==> src/rtl/hssl_apb_pkg.sv <==
// Shared types and constants for the hssl_reg_bank APB initiator: FSM states,
// the timeout read-data pattern and register-bank address field layout.
package hssl_apb_pkg;

  typedef enum logic [1:0] {
    IDLE   = 2'd0,
    SETUP  = 2'd1,
    ACCESS = 2'd2,
    RESP   = 2'd3
  } apb_state_e;

  localparam logic [31:0] HSSL_APB_DEAD_BEEF = 32'hdead_beef;

  // Register-bank sections, found at address bits [8:6].
  localparam logic [2:0] HREGS = 3'd0;
  localparam logic [2:0] KREGS = 3'd1;
  localparam logic [2:0] MREGS = 3'd2;
  localparam logic [2:0] RREGS = 3'd3;
  localparam logic [2:0] CREGS = 3'd4;
  localparam logic [2:0] AREGS = 3'd5;
  localparam logic [2:0] SREGS = 3'd6;

  localparam int unsigned SECT_LSB  = 6;
  localparam int unsigned SECT_BITS = 3;
  localparam int unsigned REG_LSB   = 2;
  localparam int unsigned REG_BITS  = 4;

  // Byte offset of a register inside the bank, for initiators and benches.
  function automatic logic [8:0] hssl_reg_offset(input logic [2:0] section,
                                                 input logic [3:0] regnum);
    hssl_reg_offset = {section, regnum, 2'b00};
  endfunction

endpackage

==> src/rtl/hssl_apb_master.sv <==
// Single-outstanding APB3 initiator for the hssl_reg_bank configuration port.
// Optional ACCESS-phase timeout is enabled by defining HSSL_APB_TIMEOUT_EN.
module hssl_apb_master
  import hssl_apb_pkg::*;
#(
  parameter int ADDR_BITS      = 40,
  parameter int DATA_BITS      = 32,
  parameter int TIMEOUT_CYCLES = 255
) (
  input  logic                 clk,
  input  logic                 reset,
  input  logic                 cmd_valid_in,
  output logic                 cmd_ready_out,
  input  logic                 cmd_write_in,
  input  logic [ADDR_BITS-1:0] cmd_addr_in,
  input  logic [DATA_BITS-1:0] cmd_wdata_in,
  output logic                 rsp_valid_out,
  input  logic                 rsp_ready_in,
  output logic                 rsp_write_out,
  output logic [DATA_BITS-1:0] rsp_rdata_out,
  output logic                 rsp_err_out,
  output logic                 apb_psel_out,
  output logic                 apb_penable_out,
  output logic                 apb_pwrite_out,
  output logic [ADDR_BITS-1:0] apb_paddr_out,
  output logic [DATA_BITS-1:0] apb_pwdata_out,
  input  logic [DATA_BITS-1:0] apb_prdata_in,
  input  logic                 apb_pready_in,
  input  logic                 apb_pslverr_in
);

  if (TIMEOUT_CYCLES < 1 || TIMEOUT_CYCLES > 255) begin : g_bad_timeout
    $error("hssl_apb_master: TIMEOUT_CYCLES must be in 1..255");
  end

  apb_state_e state_r;

`ifdef HSSL_APB_TIMEOUT_EN
  localparam logic [7:0] WAIT_LAST = 8'(TIMEOUT_CYCLES - 1);
  logic [7:0] wait_cnt_r;
`endif

  assign cmd_ready_out = (state_r == IDLE);

  // Transaction sequencer; the APB pins double as the command holding registers.
  always_ff @(posedge clk) begin
    if (reset) begin
      state_r         <= IDLE;
      apb_psel_out    <= 1'b0;
      apb_penable_out <= 1'b0;
      apb_pwrite_out  <= 1'b0;
      apb_paddr_out   <= '0;
      apb_pwdata_out  <= '0;
      rsp_valid_out   <= 1'b0;
      rsp_write_out   <= 1'b0;
      rsp_rdata_out   <= '0;
      rsp_err_out     <= 1'b0;
`ifdef HSSL_APB_TIMEOUT_EN
      wait_cnt_r      <= 8'd0;
`endif
    end else begin
      case (state_r)
        IDLE: begin
          if (cmd_valid_in) begin
            state_r        <= SETUP;
            apb_psel_out   <= 1'b1;
            apb_pwrite_out <= cmd_write_in;
            apb_paddr_out  <= {cmd_addr_in[ADDR_BITS-1:2], 2'b00};
            apb_pwdata_out <= cmd_wdata_in;
          end
        end
        SETUP: begin
          state_r         <= ACCESS;
          apb_penable_out <= 1'b1;
`ifdef HSSL_APB_TIMEOUT_EN
          wait_cnt_r      <= 8'd0;
`endif
        end
        ACCESS: begin
          if (apb_pready_in) begin
            state_r         <= RESP;
            apb_psel_out    <= 1'b0;
            apb_penable_out <= 1'b0;
            rsp_valid_out   <= 1'b1;
            rsp_write_out   <= apb_pwrite_out;
            rsp_rdata_out   <= apb_pwrite_out ? '0 : apb_prdata_in;
            rsp_err_out     <= apb_pslverr_in;
`ifdef HSSL_APB_TIMEOUT_EN
          end else if (wait_cnt_r == WAIT_LAST) begin
            // Slave never answered: abandon the transfer and report it.
            state_r         <= RESP;
            apb_psel_out    <= 1'b0;
            apb_penable_out <= 1'b0;
            rsp_valid_out   <= 1'b1;
            rsp_write_out   <= apb_pwrite_out;
            rsp_rdata_out   <= DATA_BITS'(HSSL_APB_DEAD_BEEF);
            rsp_err_out     <= 1'b1;
          end else begin
            wait_cnt_r      <= wait_cnt_r + 8'd1;
`endif
          end
        end
        RESP: begin
          if (rsp_ready_in) begin
            state_r       <= IDLE;
            rsp_valid_out <= 1'b0;
          end
        end
        default: begin
          state_r         <= IDLE;
          apb_psel_out    <= 1'b0;
          apb_penable_out <= 1'b0;
          rsp_valid_out   <= 1'b0;
        end
      endcase
    end
  end

endmodule

==> config.mk <==
export PLATFORM = asap7
export DESIGN_NAME = hssl_apb_master
export DESIGN_NICKNAME = d
export VERILOG_FILES = /design/src/rtl/hssl_apb_pkg.sv /design/src/rtl/hssl_apb_master.sv
export SDC_FILE = /design/constraint.sdc
export NUM_CORES = 1
export LEC_CHECK = 0
export BUFFER_PORTS_ARGS = -buffer_cell BUFx2_ASAP7_75t_R
export CORE_AREA = 1 1 10.9 14.9
export CORNER = TC
export CTS_CLUSTER_DIAMETER = 30
export CTS_CLUSTER_SIZE = 28
export DETAILED_ROUTE_END_ITERATION = 12
export DIE_AREA = 0 0 11.9 15.9
export PLACE_DENSITY_LB_ADDON = 0.08
export SETUP_SLACK_MARGIN = 2.0
export SYNTH_ARGS = -nofsm -noshare
export SYNTH_HDL_FRONTEND = slang
export SYNTH_SLANG_ARGS = --single-unit
==> constraint.sdc <==
# times in ps, capacitances in fF
create_clock -name clk -period 365 [get_ports clk]
set_input_delay 73 -clock clk [delete_from_list [all_inputs] [get_ports clk]]
set_output_delay 73 -clock clk [all_outputs]
set_load 2 [all_outputs]
; After elaboration in Yosys (flattened, before gate mapping)
; Index checks and enable logic that the tools add are counted.
[totals]
regBits = 110
latch_bits = 0
mem_bits_rw = 0
mem_bits_ro = 0
input_bits = 111
output_inout_bits = 111
elab_cells = 38
memories = 0
[op_classes]
addsub = 0
n_mul = 0
div_mod_pow = 0
magnitude_cmp = 0
eq_ne = 6
n_shift = 0
mux = 12
bitwise_logic = 0
reduce_logical = 10
[op_table]
columns = cell, count
row1 = $mux 32, 1
row2 = $reduce_and 3->1, 3
row3 = $pmux 2 s4, 1
row4 = $mux 2, 3
row5 = $ne 2x2->1 const B, 3
row6 = $pmux 1 s2, 3
row7 = $reduce_and 2->1, 3
row8 = $reduce_bool 2->1, 3
row9 = $eq 2x2->1 const B, 2
row10 = $mux 1, 4
row11 = $eq 2x1->1 const B, 1
row12 = $logic_not 2->1, 1

; Logic depth before layout (Yosys ltp)
; Gate-level depths: netlist of run 1.
[logic_depth]
ltp_word = 3
ltp_mapped = 5
mapped_depth_nobuf = 3

; Worst setup path before layout of run 1
; OpenSTA, ideal clock, no wires.
[synth_path]
kind = input-to-reg
start = input reset
end = register rsp_rdata_out[5]
setup_time_ps = 20.0
arrival_ps = 191.0
t_required_ps = 345.0
path_slack_ps = 154.0
cell_stages = 5
path_buffers = 2
cell_sequence = BUFx6f INVx4 BUFx2 AND5x1 AO21x1
[synth_rtl]
columns = item, line_no
row1 = start: declaration, hssl_apb_master.sv:11  ; input logic reset,
row2 = end signal: assignment, hssl_apb_master.sv:86  ; rsp_rdata_out <= apb_pwrite_out ? '0 : apb_prdata_in;
row3 = end: declaration, hssl_apb_master.sv:20  ; output logic [DATA_BITS-1:0] rsp_rdata_out,

; Final worst setup path of run 1
[layout_path]
start = register state_r[1]
end = output cmd_ready_out
[layout_via]
elab_chain_cells = 1
[layout_lines]
columns = item, line_no
row1 = start: declaration, hssl_apb_master.sv:36  ; apb_state_e state_r;
row2 = start signal: assignment, hssl_apb_master.sv:48  ; state_r <= IDLE;
row3 = start signal: assignment, hssl_apb_master.sv:65  ; state_r <= SETUP;
row4 = start signal: assignment, hssl_apb_master.sv:73  ; state_r <= ACCESS;
row5 = $logic_not 2->1, hssl_apb_master.sv:43  ; assign cmd_ready_out = (state_r == IDLE);
row6 = end: declaration, hssl_apb_master.sv:13  ; output logic cmd_ready_out,
; Every way passes these cells.

==> run_results.csv, run 1 <==
group,metric,value,unit
floorplanning,core_area,135.3,sq um
worst_setup_path,cp.required,292,ps
logic_synthesis,syn_inst,564,
detailed_routing,totalWireLength,1.546,mm
floorplanning,std_cell_rows,51,
global_route,gr-usage-all-layers,9.716,%
worst_setup_path,reg2reg_slack,73,ps
detailed_routing,drt-initial-drc-count,168,
place,gp_congestion,0.5447,
finish,diodes,0,
worst_setup_path,crit_start,"state_r[1]$_SDFFE_PP0P_",
clock_network,htree_levels,3,
detailed_routing,vias,5372,
sta,fin_skew,3.681,ps
clock_network,ctsHoldBuffers,0,
sta,rsz0062_at_grt,"no",
worst_setup_path,cp_top_family,"flip-flops",
finish,final_cell_mix,"BUFx2 (217), INVx1 (110), DFFHQNx1 (110)",
logic_synthesis,synth-main-ff-cell,"DFFHQNx1",
logic_synthesis,syn-cell-area,71.28,sq um
clock_network,cts_tree,"built",
floorplanning,initial_utilization,52.67,%
place,post-place-ws,78.41,ps
worst_setup_path,critPathKind,"reg2out",
worst_setup_path,cpMaxStageDelayCell,"DFFHQNx1",
global_route,grt_overflow,0,
clock_network,clock_sinks,110,
power,p_leak,0.07571,uW
flow_run,cap_violations,0,
min_path,min_path_type,"in2reg",
detailed_routing,ant_nets,0,
sta,worst_slack,64.57,ps
global_route,grt_pass1_wl,2.379,mm
logic_synthesis,ys_seq_area_share,45.00,%
sta,report.final.slew_viol_count,0,
clock_network,cts_max_path_buffers,2,
sta,slew_headroom,48.95,%
power,ir_worst_vdd,3179,uV
clock_network,cts_made_buffers,9,
finish,regArea,32.08,sq um
clock_network,cts_root_buf,"BUFx4",
clock_network,path_clk_slew,28,ps
floorplanning,die_x,11.90,microns
worst_setup_path,cp_num_buf_inv,2,
finish,area.growth.synth_to_final,22.74,%
place,hpwl,1.102,mm
logic_synthesis,ys_warn_count,1,
detailed_routing,drc,0,
finish,fillers,816,
global_route,grt_pass1_vias,5267,
finish,layout_commonest_cell,"BUFx2",
logic_synthesis,synth.top_cell.area_share,45.00,%
worst_setup_path,rr_startpoint,"state_r[0]$_SDFFE_PP0P_",
clock_network,cts_resized,0,
sta,period_minus_slack,300.4,ps
logic_synthesis,yosys.area.top_type,"DFFHQNx1",
logic_synthesis,synth_area_leaders,"DFFHQNx1 (45%), OA211x2 (12%), NAND2x1 (9.1%)",
finish,multiInputGateArea,28.99,sq um
floorplanning,dieArea,189.2,sq um
worst_setup_path,worstPathCellList,"NAND2x1 > INVx1 > BUFx2",
worst_setup_path,crit_arrival,227,ps
power,switching_share,28.58,%
worst_setup_path,cp-start-kind,"register",
sta,fin_crit_sh,82.31,%
sta,setup_viol,0,
detailed_routing,wl_per_cell,1.804,microns
power,internal_power,572.0,uW
finish,drive_gt1_share,46.62,%
min_path,worstHoldStart,"cmd_valid_in",
sta,hold_viol_final,0,
power,net-switching-power,229.0,uW
logic_synthesis,synth_seq_cells,110,
place,portBuffers,217,
floorplanning,dieHeight,15.90,microns
logic_synthesis,ys_types,26,
finish,nets,862,
power,power.density,9156,nW/um^2
global_route,grt_max_degree,110,
run_status,status,"finished clean",
logic_synthesis,syn_area_per_cell,0.1264,sq um
detailed_routing,drt_pre_antenna_iters,4,
worst_setup_path,crit_fanout,7,
worst_setup_path,critPathCaptureType,"primary output",
worst_setup_path,slowest_delay,89,ps
sta,tns,0,ps
floorplanning,pin_count,222,
logic_synthesis,async_flop_share,0,%
power,combPwrFrac,23.9,%
clock_network,clock_latency,65,ps
clock_network,cts_setup_buffers,0,
sta,worstMarginPinSlew,163.4,ps
sta,fmax,3.329,GHz
power,p_clk_share,23.9,%
detailed_routing,vias_per_cell,6.268,
power,seqPwrFrac,52.2,%
path summary, 6_finish.rpt:
kind,to,cells after the start
hold reg to reg,rsp_write_out$_SDFFE_PP0P_,1
setup reg to reg,apb_psel_out$_SDFFE_PP0P_,4
hold / removal,apb_psel_out$_SDFFE_PP0P_,2
setup / recovery,cmd_ready_out,3
worst register-to-register path, stage by stage, from the launching register on:
cell,delay [ps]
DFFHQNx1,95
BUFx3,42
INVx1,18
OR3x2,77
AO32x1,60
area by class of cell:
class,instances,area share (%)
clock buffer,13,1.783
clock inverter,2,0.1666
inverter,113,5.749
multi-input combinational,290,33.13
sequential,110,36.66
tap,102,3.399
tie,2,0.09998
timing repair buffer,225,19.01
cell usage after synthesis (2+ instances only):
| cell | instances |
|---|---|
| NAND2x1 | 74 |
| DFFHQNx1 | 110 |
| AND5x1 | 33 |
| AO32x1 | 2 |
| AO21x1 | 35 |
| INVx1 | 110 |
| NOR2x1 | 33 |
| BUFx6f | 17 |
| BUFx3 | 5 |
| AND2x2 | 32 |
| BUFx2 | 27 |
| OA211x2 | 72 |
state kept, by name, summed over array words and instances (netlist names):
| signal | count |
|---|---|
| apb_psel_out | 1 |
| rsp_valid_out | 1 |
| apb_paddr_out | 38 |
| state_r | 2 |
| rsp_write_out | 1 |
| apb_penable_out | 1 |
| rsp_rdata_out | 32 |
| rsp_err_out | 1 |
| apb_pwdata_out | 32 |
| apb_pwrite_out | 1 |
cells by family (layout without fill, tap and decap cells):
group | after synthesis | count (layout) | synth area share, %
simple gates | 177 | 177 | 23.40
buf+inv | 163 | 353 | 14.28
compound gates | 113 | 113 | 17.26
flops | 110 | 110 | 45.00
other cells | 1 | 2 | 0.06136
through the flow:
step / hold WS (ps) / total power [uW] / utilization, % / area [sq um] / std cells
detailed placement: 58.18 / 624.7 / 63.39 / 85.79 / 842
global route: 29.43 / 824.5 / 64.65 / 87.49 / 857
floorplan: 56.59 / 578.0 / - / 71.33 / 565
global placement: 58.53 / 622.9 / 63.39 / 85.79 / 842
finish: 33.21 / 801.1 / 64.65 / 87.49 / 857
CTS: 31.23 / 805.1 / 64.65 / 87.49 / 857
power by group through the flow:
stage                     registers (uW)  logic (uW)  clock network [uW]
after floorplan                      431         147                   0
after global placement               433         190                   0
after detailed placement             434         191                   0
after CTS                            419         192                 194
after global routing                 420         201                 203
final                                418         191                 192
routing by layer:
metal	vias to the layer above	global-route usage (%)	wire, microns
M1	2196	-	-
M2	2661	20.42	539
M3	389	18.10	675
M4	126	4.401	194
M5	0	5.083	137
M6	0	0	0
M7	-	0	0
(Power assumes the default switching activity.)
==> inputs of run 2 (changes only) <==
--- a/config.mk
+++ b/config.mk
@@ -5,13 +5,14 @@
 export SDC_FILE = /design/constraint.sdc
 export NUM_CORES = 1
 export LEC_CHECK = 0
+export ABC_AREA = 1
 export BUFFER_PORTS_ARGS = -buffer_cell BUFx2_ASAP7_75t_R
-export CORE_AREA = 1 1 10.9 14.9
+export CORE_AREA = 1 1 12.7 17.5
 export CORNER = TC
 export CTS_CLUSTER_DIAMETER = 30
 export CTS_CLUSTER_SIZE = 28
 export DETAILED_ROUTE_END_ITERATION = 12
-export DIE_AREA = 0 0 11.9 15.9
+export DIE_AREA = 0 0 13.7 18.5
 export PLACE_DENSITY_LB_ADDON = 0.08
 export SETUP_SLACK_MARGIN = 2.0
 export SYNTH_ARGS = -nofsm -noshare
==> constraint.sdc (replaced) <==
# times in ps, capacitances in fF
create_clock -name clk -period 255 [get_ports clk]
set_input_delay 51 -clock clk [delete_from_list [all_inputs] [get_ports clk]]
set_output_delay 51 -clock clk [all_outputs]
set_load 2 [all_outputs]
==> run 2 against run 1 <==
Compared with the run above: clock-buffer cell count grew 2; worst hold slack lost 29 ps; setup slack lost 61 ps.
==> run_results.csv, run 2 <==
group,metric,value,unit
sta,fin_crit_sh,98.46,%
clock_network,clock_latency,66,ps
logic_synthesis,synth_comb_area_leader,"simple AND/OR/NAND/NOR gates",
global_route,grt_max_degree,69,
detailed_routing,drt-initial-drc-count,96,
detailed_routing,ant_nets,0,
logic_synthesis,syn_inst,636,
power,p_clk_share,24.9,%
flow_run,cap_violations,0,
worst_setup_path,cp-start-kind,"register",
power,combPwrFrac,33.4,%
finish,multiInputGateArea,43.19,sq um
place,gp_congestion,0.5464,
finish,diodes,0,
logic_synthesis,synth_compound_area_share,19.84,%
logic_synthesis,synth_common_cells,"DFFHQNx1 (110), INVx1 (109), OAI21x1 (108)",
finish,top_register,"apb_paddr_out",
clock_network,htree_levels,3,
clock_network,cts_root_buf,"BUFx4",
finish,largest_reg_flops,38,
global_route,globalRoutem4Util,4.080,%
finish,regArea,32.11,sq um
global_route,grt_use_m2,15.30,%
place,post-place-ws,15.64,ps
logic_synthesis,synth-main-ff-cell,"DFFHQNx1",
detailed_routing,wl_per_cell,1.697,microns
logic_synthesis,synth.top_cell.area_share,36.75,%
logic_synthesis,yosys.area.top_type,"DFFHQNx1",
global_route,grt_pass1_vias,6010,
global_route,grt_pass1_wl,2.779,mm
detailed_routing,totalWireLength,1.722,mm
floorplanning,die_x,13.70,microns
logic_synthesis,ys_warn_count,1,
worst_setup_path,cp.required,204,ps
worst_setup_path,critPathKind,"reg2out",
run_status,status,"finished clean",
logic_synthesis,yosys.area_share.adder,0,%
power,ir_worst_vdd,3746,uV
sta,fmax,3.983,GHz
place,portBuffers,217,
finish,drive_gt1_share,54.53,%
logic_synthesis,async_flop_share,0,%
worst_setup_path,crit_arrival,200,ps
sta,worst_slack,3.939,ps
sta,fin_skew,3.765,ps
detailed_routing,vias,5803,
worst_setup_path,crit_fanout,2,
global_route,gr-usage-all-layers,8.454,%
detailed_routing,drc,0,
finish,nets,1001,
clock_network,cts_tree,"built",
power,switching_share,31.84,%
clock_network,cts_made_buffers,9,
sta,hold_viol_final,0,
place,hpwl,1.338,mm
power,p_total,1444,uW
global_route,m3_usage,17.04,%
power,seqPwrFrac,41.7,%
finish,area.growth.synth_to_final,24.70,%
floorplanning,std_cell_rows,60,
detailed_routing,drt_pre_antenna_iters,3,
sta,worstMarginPinSlew,177.2,ps
sta,report.final.slew_viol_count,0,
logic_synthesis,synth_area_leaders,"DFFHQNx1 (37%), OAI21x1 (14%), NOR2x2 (12%)",
sta,tns,0,ps
finish,top_regs,"apb_paddr_out (38), apb_pwdata_out (32), rsp_rdata_out (32)",
global_route,grt_overflow,0,
logic_synthesis,syn_area_per_cell,0.1372,sq um
min_path,min_path_type,"in2reg",
floorplanning,dieHeight,18.50,microns
min_path,min_path_cells,3,
floorplanning,core_area,189.0,sq um
logic_synthesis,synth-xor-area-share,0,%
floorplanning,dieArea,253.5,sq um
sta,slew_headroom,44.63,%
sta,period_minus_slack,251.1,ps
clock_network,cts_max_path_buffers,2,
sta,rsz0062_at_grt,"yes",
logic_synthesis,synth_seq_cells,110,
clock_network,clock_sinks,110,
power,power.density,13260,nW/um^2
finish,final_cell_mix,"BUFx2 (263), INVx1 (108), OAI21x1 (108), DFFHQNx1 (108), AND2x2 (103)",
power,p_leak,0.09243,uW
power,net-switching-power,459.6,uW
logic_synthesis,yosysMostFrequentCell,"DFFHQNx1",
worst_setup_path,critPathCaptureType,"primary output",
floorplanning,initial_utilization,46.20,%
clock_network,path_clk_slew,30,ps
finish,fillers,1015,
logic_synthesis,ys_seq_area_share,36.75,%
floorplanning,pin_count,222,
power,internal_power,983.9,uW
finish,fin_util,57.61,%
sta,setup_viol,0,
logic_synthesis,ys_types,23,
global_route,busiest_layer,"M3",
logic_synthesis,syn-cell-area,87.29,sq um
sta,timing.hold.ws,4.173,ps
finish,layout_commonest_cell,"BUFx2",
logic_synthesis,synth-simple-area-share,29.56,%
worst_setup_path,reg2reg_depth,5,
detailed_routing,vias_per_cell,5.717,
[run 2: cell count changes after synthesis, sizes merged, moves of 36 or more]
cell	delta
NOR2	+41
OA211	-72
AOI21	+36
AND2	+71
OAI21	+108
NAND2	-69
[run 2: final cells by class]
| class | count | share of cell area [%] |
|---|---|---|
| Clock buffer | 15 | 2.197 |
| Clock inverter | 1 | 0.1072 |
| Inverter | 113 | 4.715 |
| Multi-Input combinational cell | 365 | 39.67 |
| Sequential cell | 110 | 29.49 |
| Tap cell | 120 | 3.215 |
| Tie cell | 2 | 0.08036 |
| Timing Repair Buffer | 289 | 20.52 |
[run 2: cells by family after synthesis]
family | count (synthesis)
AOI/OAI and AO/OA | 148
buffers and inverters | 160
DFF | 110
other | 1
and+or+nand+nor | 217
[run 2: power groups by stage]
stage                     logic, uW  registers, uW  clock network, uW
after floorplan                 395            621                  0
after global placement          455            625                  0
after detailed placement        461            627                  0
after CTS                       476            603                367
after global routing            505            605                379
final                           483            602                359
[run 2: repair_timing]
action | 4_1_cts | 5_1_grt
gates resized for setup | 7 | 1
setup buffers | 5 | 3
pin swaps | 1 | 0
setup endpoints to repair | 2 | 2
hold buffers | 18 | 28
endpoints found under the hold margin | 18 | 28
[run 2: layer usage]
| metal | part of all wire, % | vias up | routed length [microns] |
|---|---|---|---|
| M3 | 48 | 294 | 831 |
| M2 | 34 | 2938 | 585 |
| M4 | 8.9 | 131 | 154 |
| M1 | - | 2440 | - |
| M5 | 8.8 | 0 | 151 |
| M6 | 0 | 0 | 0 |
| M7 | 0 | - | 0 |
[run 2: through the flow]
stage	area, sq um	cells
6_report	108.9	1015
5_1_grt	108.9	1015
4_1_cts	106.5	984
3_5_place_dp	102.0	945
3_3_place_gp	102.0	945
2_1_floorplan	87.33	637
[run 2: worst paths after layout]
check                           slack, ps                             end                            from
worst min-delay path                    4  apb_pwdata_out[4]$_SDFFE_PP0P_                 cmd_wdata_in[4]
worst max register to register         11  apb_paddr_out[26]$_SDFFE_PP0P_         state_r[1]$_SDFFE_PP0P_
worst min register to register         63  rsp_rdata_out[20]$_SDFFE_PP0P_  rsp_rdata_out[20]$_SDFFE_PP0P_
worst max-delay path                    4                   cmd_ready_out         state_r[1]$_SDFFE_PP0P_
[run 2: critical path, cell delays in order (launching register included)]
cell and delay [ps]:
DFFHQNx2 68, BUFx6f 24, NAND2x2 12, INVx2 11, BUFx6f 18
==> inputs of run 3 (changes only) <==
--- a/config.mk
+++ b/config.mk
@@ -7,12 +7,13 @@
 export LEC_CHECK = 0
 export ABC_AREA = 1
 export BUFFER_PORTS_ARGS = -buffer_cell BUFx2_ASAP7_75t_R
-export CORE_AREA = 1 1 12.7 17.5
+export CORE_AREA = 1 1 12 16.5
 export CORNER = TC
 export CTS_CLUSTER_DIAMETER = 30
 export CTS_CLUSTER_SIZE = 28
 export DETAILED_ROUTE_END_ITERATION = 12
-export DIE_AREA = 0 0 13.7 18.5
+export DIE_AREA = 0 0 13 17.5
+export GPL_TIMING_DRIVEN = 1
 export PLACE_DENSITY_LB_ADDON = 0.08
 export SETUP_SLACK_MARGIN = 2.0
 export SYNTH_ARGS = -nofsm -noshare
==> constraint.sdc (replaced) <==
# times in ps, capacitances in fF
create_clock -name clk -period 247 [get_ports clk]
set_input_delay 49.4 -clock clk [delete_from_list [all_inputs] [get_ports clk]]
set_output_delay 49.4 -clock clk [all_outputs]
set_load 2 [all_outputs]
==> run 3 against run 2 <==
Compared with the run above: worst hold slack worse by 1.1 ps; design area up 3.1%; non-clock buffer count up 34; total power up 5.1%; register-to-register slack about the same; sequential share of layout area down 0.90 points; first-iteration DRC count up 16%; critical path depth unchanged; largest cell class unchanged; largest power group unchanged.
==> run_results.csv, run 3 (synthesized netlist as in run 2, its figures left out) <==
group,metric,value,unit
run_status,status,"finished clean",
worst_setup_path,cp.required,198,ps
clock_network,cts_made_buffers,9,
finish,regArea,32.08,sq um
place,dp.cells,941,
floorplanning,std_cell_rows,57,
floorplanning,initial_utilization,51.74,%
detailed_routing,ant_nets,0,
global_route,grt_max_degree,47,
finish,drive_gt1_share,55.97,%
floorplanning,dieArea,227.5,sq um
sta,setup_viol,0,
detailed_routing,vias_per_cell,5.761,
place,placedInstanceArea,102.3,sq um
detailed_routing,drt-initial-drc-count,111,
finish,nets,1035,
finish,fillers,882,
detailed_routing,drc,0,
finish,top_regs,"apb_paddr_out (38), apb_pwdata_out (32), rsp_rdata_out (32)",
finish,design_area,112.2,sq um
finish,fin_util,66.50,%
detailed_routing,drt_pre_antenna_iters,3,
clock_network,path_clk_slew,32,ps
sta,period_minus_slack,243.2,ps
worst_setup_path,critPathKind,"reg2out",
clock_network,clock_latency,67,ps
worst_setup_path,crit_arrival,194,ps
global_route,grt_pass1_vias,6312,
finish,final_cells,1043,
worst_setup_path,cp-start-kind,"register",
power,ir_worst_vdd,6979,uV
worst_setup_path,critPathCaptureType,"primary output",
sta,rsz0062_at_grt,"yes",
floorplanning,dieHeight,17.50,microns
finish,multiInputGateArea,43.19,sq um
sta,worstMarginPinSlew,173.5,ps
sta,worst_slack,3.790,ps
finish,diodes,0,
sta,fin_crit_sh,98.47,%
global_route,gr-usage-all-layers,9.356,%
place,gp_congestion,0.5524,
finish,top_register,"apb_paddr_out",
detailed_routing,totalWireLength,1.715,mm
sta,fin_skew,4.679,ps
sta,slew_headroom,45.78,%
worst_setup_path,crit_fanout,2,
detailed_routing,wl_per_cell,1.644,microns
power,p_leak,0.09673,uW
clock_network,htree_levels,3,
place,portBuffers,217,
global_route,grt_pass1_wl,2.750,mm
sta,report.final.slew_viol_count,0,
clock_network,cts_max_path_buffers,2,
finish,largest_reg_flops,38,
floorplanning,pin_count,222,
place,hpwl,1.310,mm
floorplanning,core_area,168.7,sq um
finish,final_cell_mix,"BUFx2 (286), DFFHQNx1 (110), INVx1 (108), OAI21x1 (108), AND2x2 (103)",
finish,layout_commonest_cell,"BUFx2",
finish,area.growth.synth_to_final,28.53,%
detailed_routing,vias,6009,
clock_network,clock_sinks,110,
floorplanning,die_x,13,microns
sta,hold_viol_final,0,
sta,fmax,4.112,GHz
power,power.density,13520,nW/um^2
global_route,grt_overflow,0,
flow_run,cap_violations,0,
clock_network,cts_root_buf,"BUFx4",
min_path,min_path_type,"in2reg",
clock_network,cts_tree,"built",
sta,timing.hold.ws,3.045,ps
place,post-place-ws,21.27,ps
-- run 3: final timing paths --
check | startpoint | slack [ps] | end | cells past startpoint
hold reg to reg | rsp_rdata_out[20]$_SDFFE_PP0P_ | 62 | rsp_rdata_out[20]$_SDFFE_PP0P_ | 3
setup / recovery | state_r[0]$_SDFFE_PP0P_ | 4 | cmd_ready_out | 4
hold / removal | cmd_addr_in[19] | 3 | apb_paddr_out[19]$_SDFFE_PP0P_ | 3
setup reg to reg | state_r[1]$_SDFFE_PP0P_ | 10 | apb_pwdata_out[25]$_SDFFE_PP0P_ | 7
-- run 3: per-layer routing --
metal | vias up | track usage, % | wire, microns
M7 | - | 0 | 0
M6 | 0 | 0 | 0
M5 | 0 | 4.210 | 114
M4 | 138 | 4.731 | 185
M3 | 319 | 20.36 | 879
M2 | 3043 | 16.28 | 536
M1 | 2509 | - | -
-- run 3: cell type report --
type / count / share of cell area [%]
sequential: 110 / 28.59
inverter: 113 / 4.574
clock buffer: 13 / 1.962
clock inverter: 3 / 0.4418
timing repair buffer: 323 / 22.90
multi-input combinational: 365 / 38.49
tie: 2 / 0.07797
tap: 114 / 2.963
-- run 3: what timing repair did --
action	4_1_cts	5_1_grt
endpoints found under the hold margin	57	13
pin swaps	1	3
gates resized for setup	5	6
hold buffers	57	13
endpoints found under the setup margin	1	58
setup buffers	5	11
-- run 3: critical path: stages, from the launching register on --
cell and delay, ps:
DFFHQNx1 62, BUFx6f 24, NAND2x2 12, INVx2 10, BUFx6f 18
-- run 3: power breakdown --
group,switching (uW),internal [uW]
Clock,184,188
Combinational,280,244
Sequential,23.4,597
Total,488,1030
-- run 3: through the flow --
step	power [uW]	TNS, ps
after CTS	1507	0
after global routing	1563	-5.669
after floorplan	1050	0
final	1517	0
after detailed placement	1128	0
after global placement	1121	0
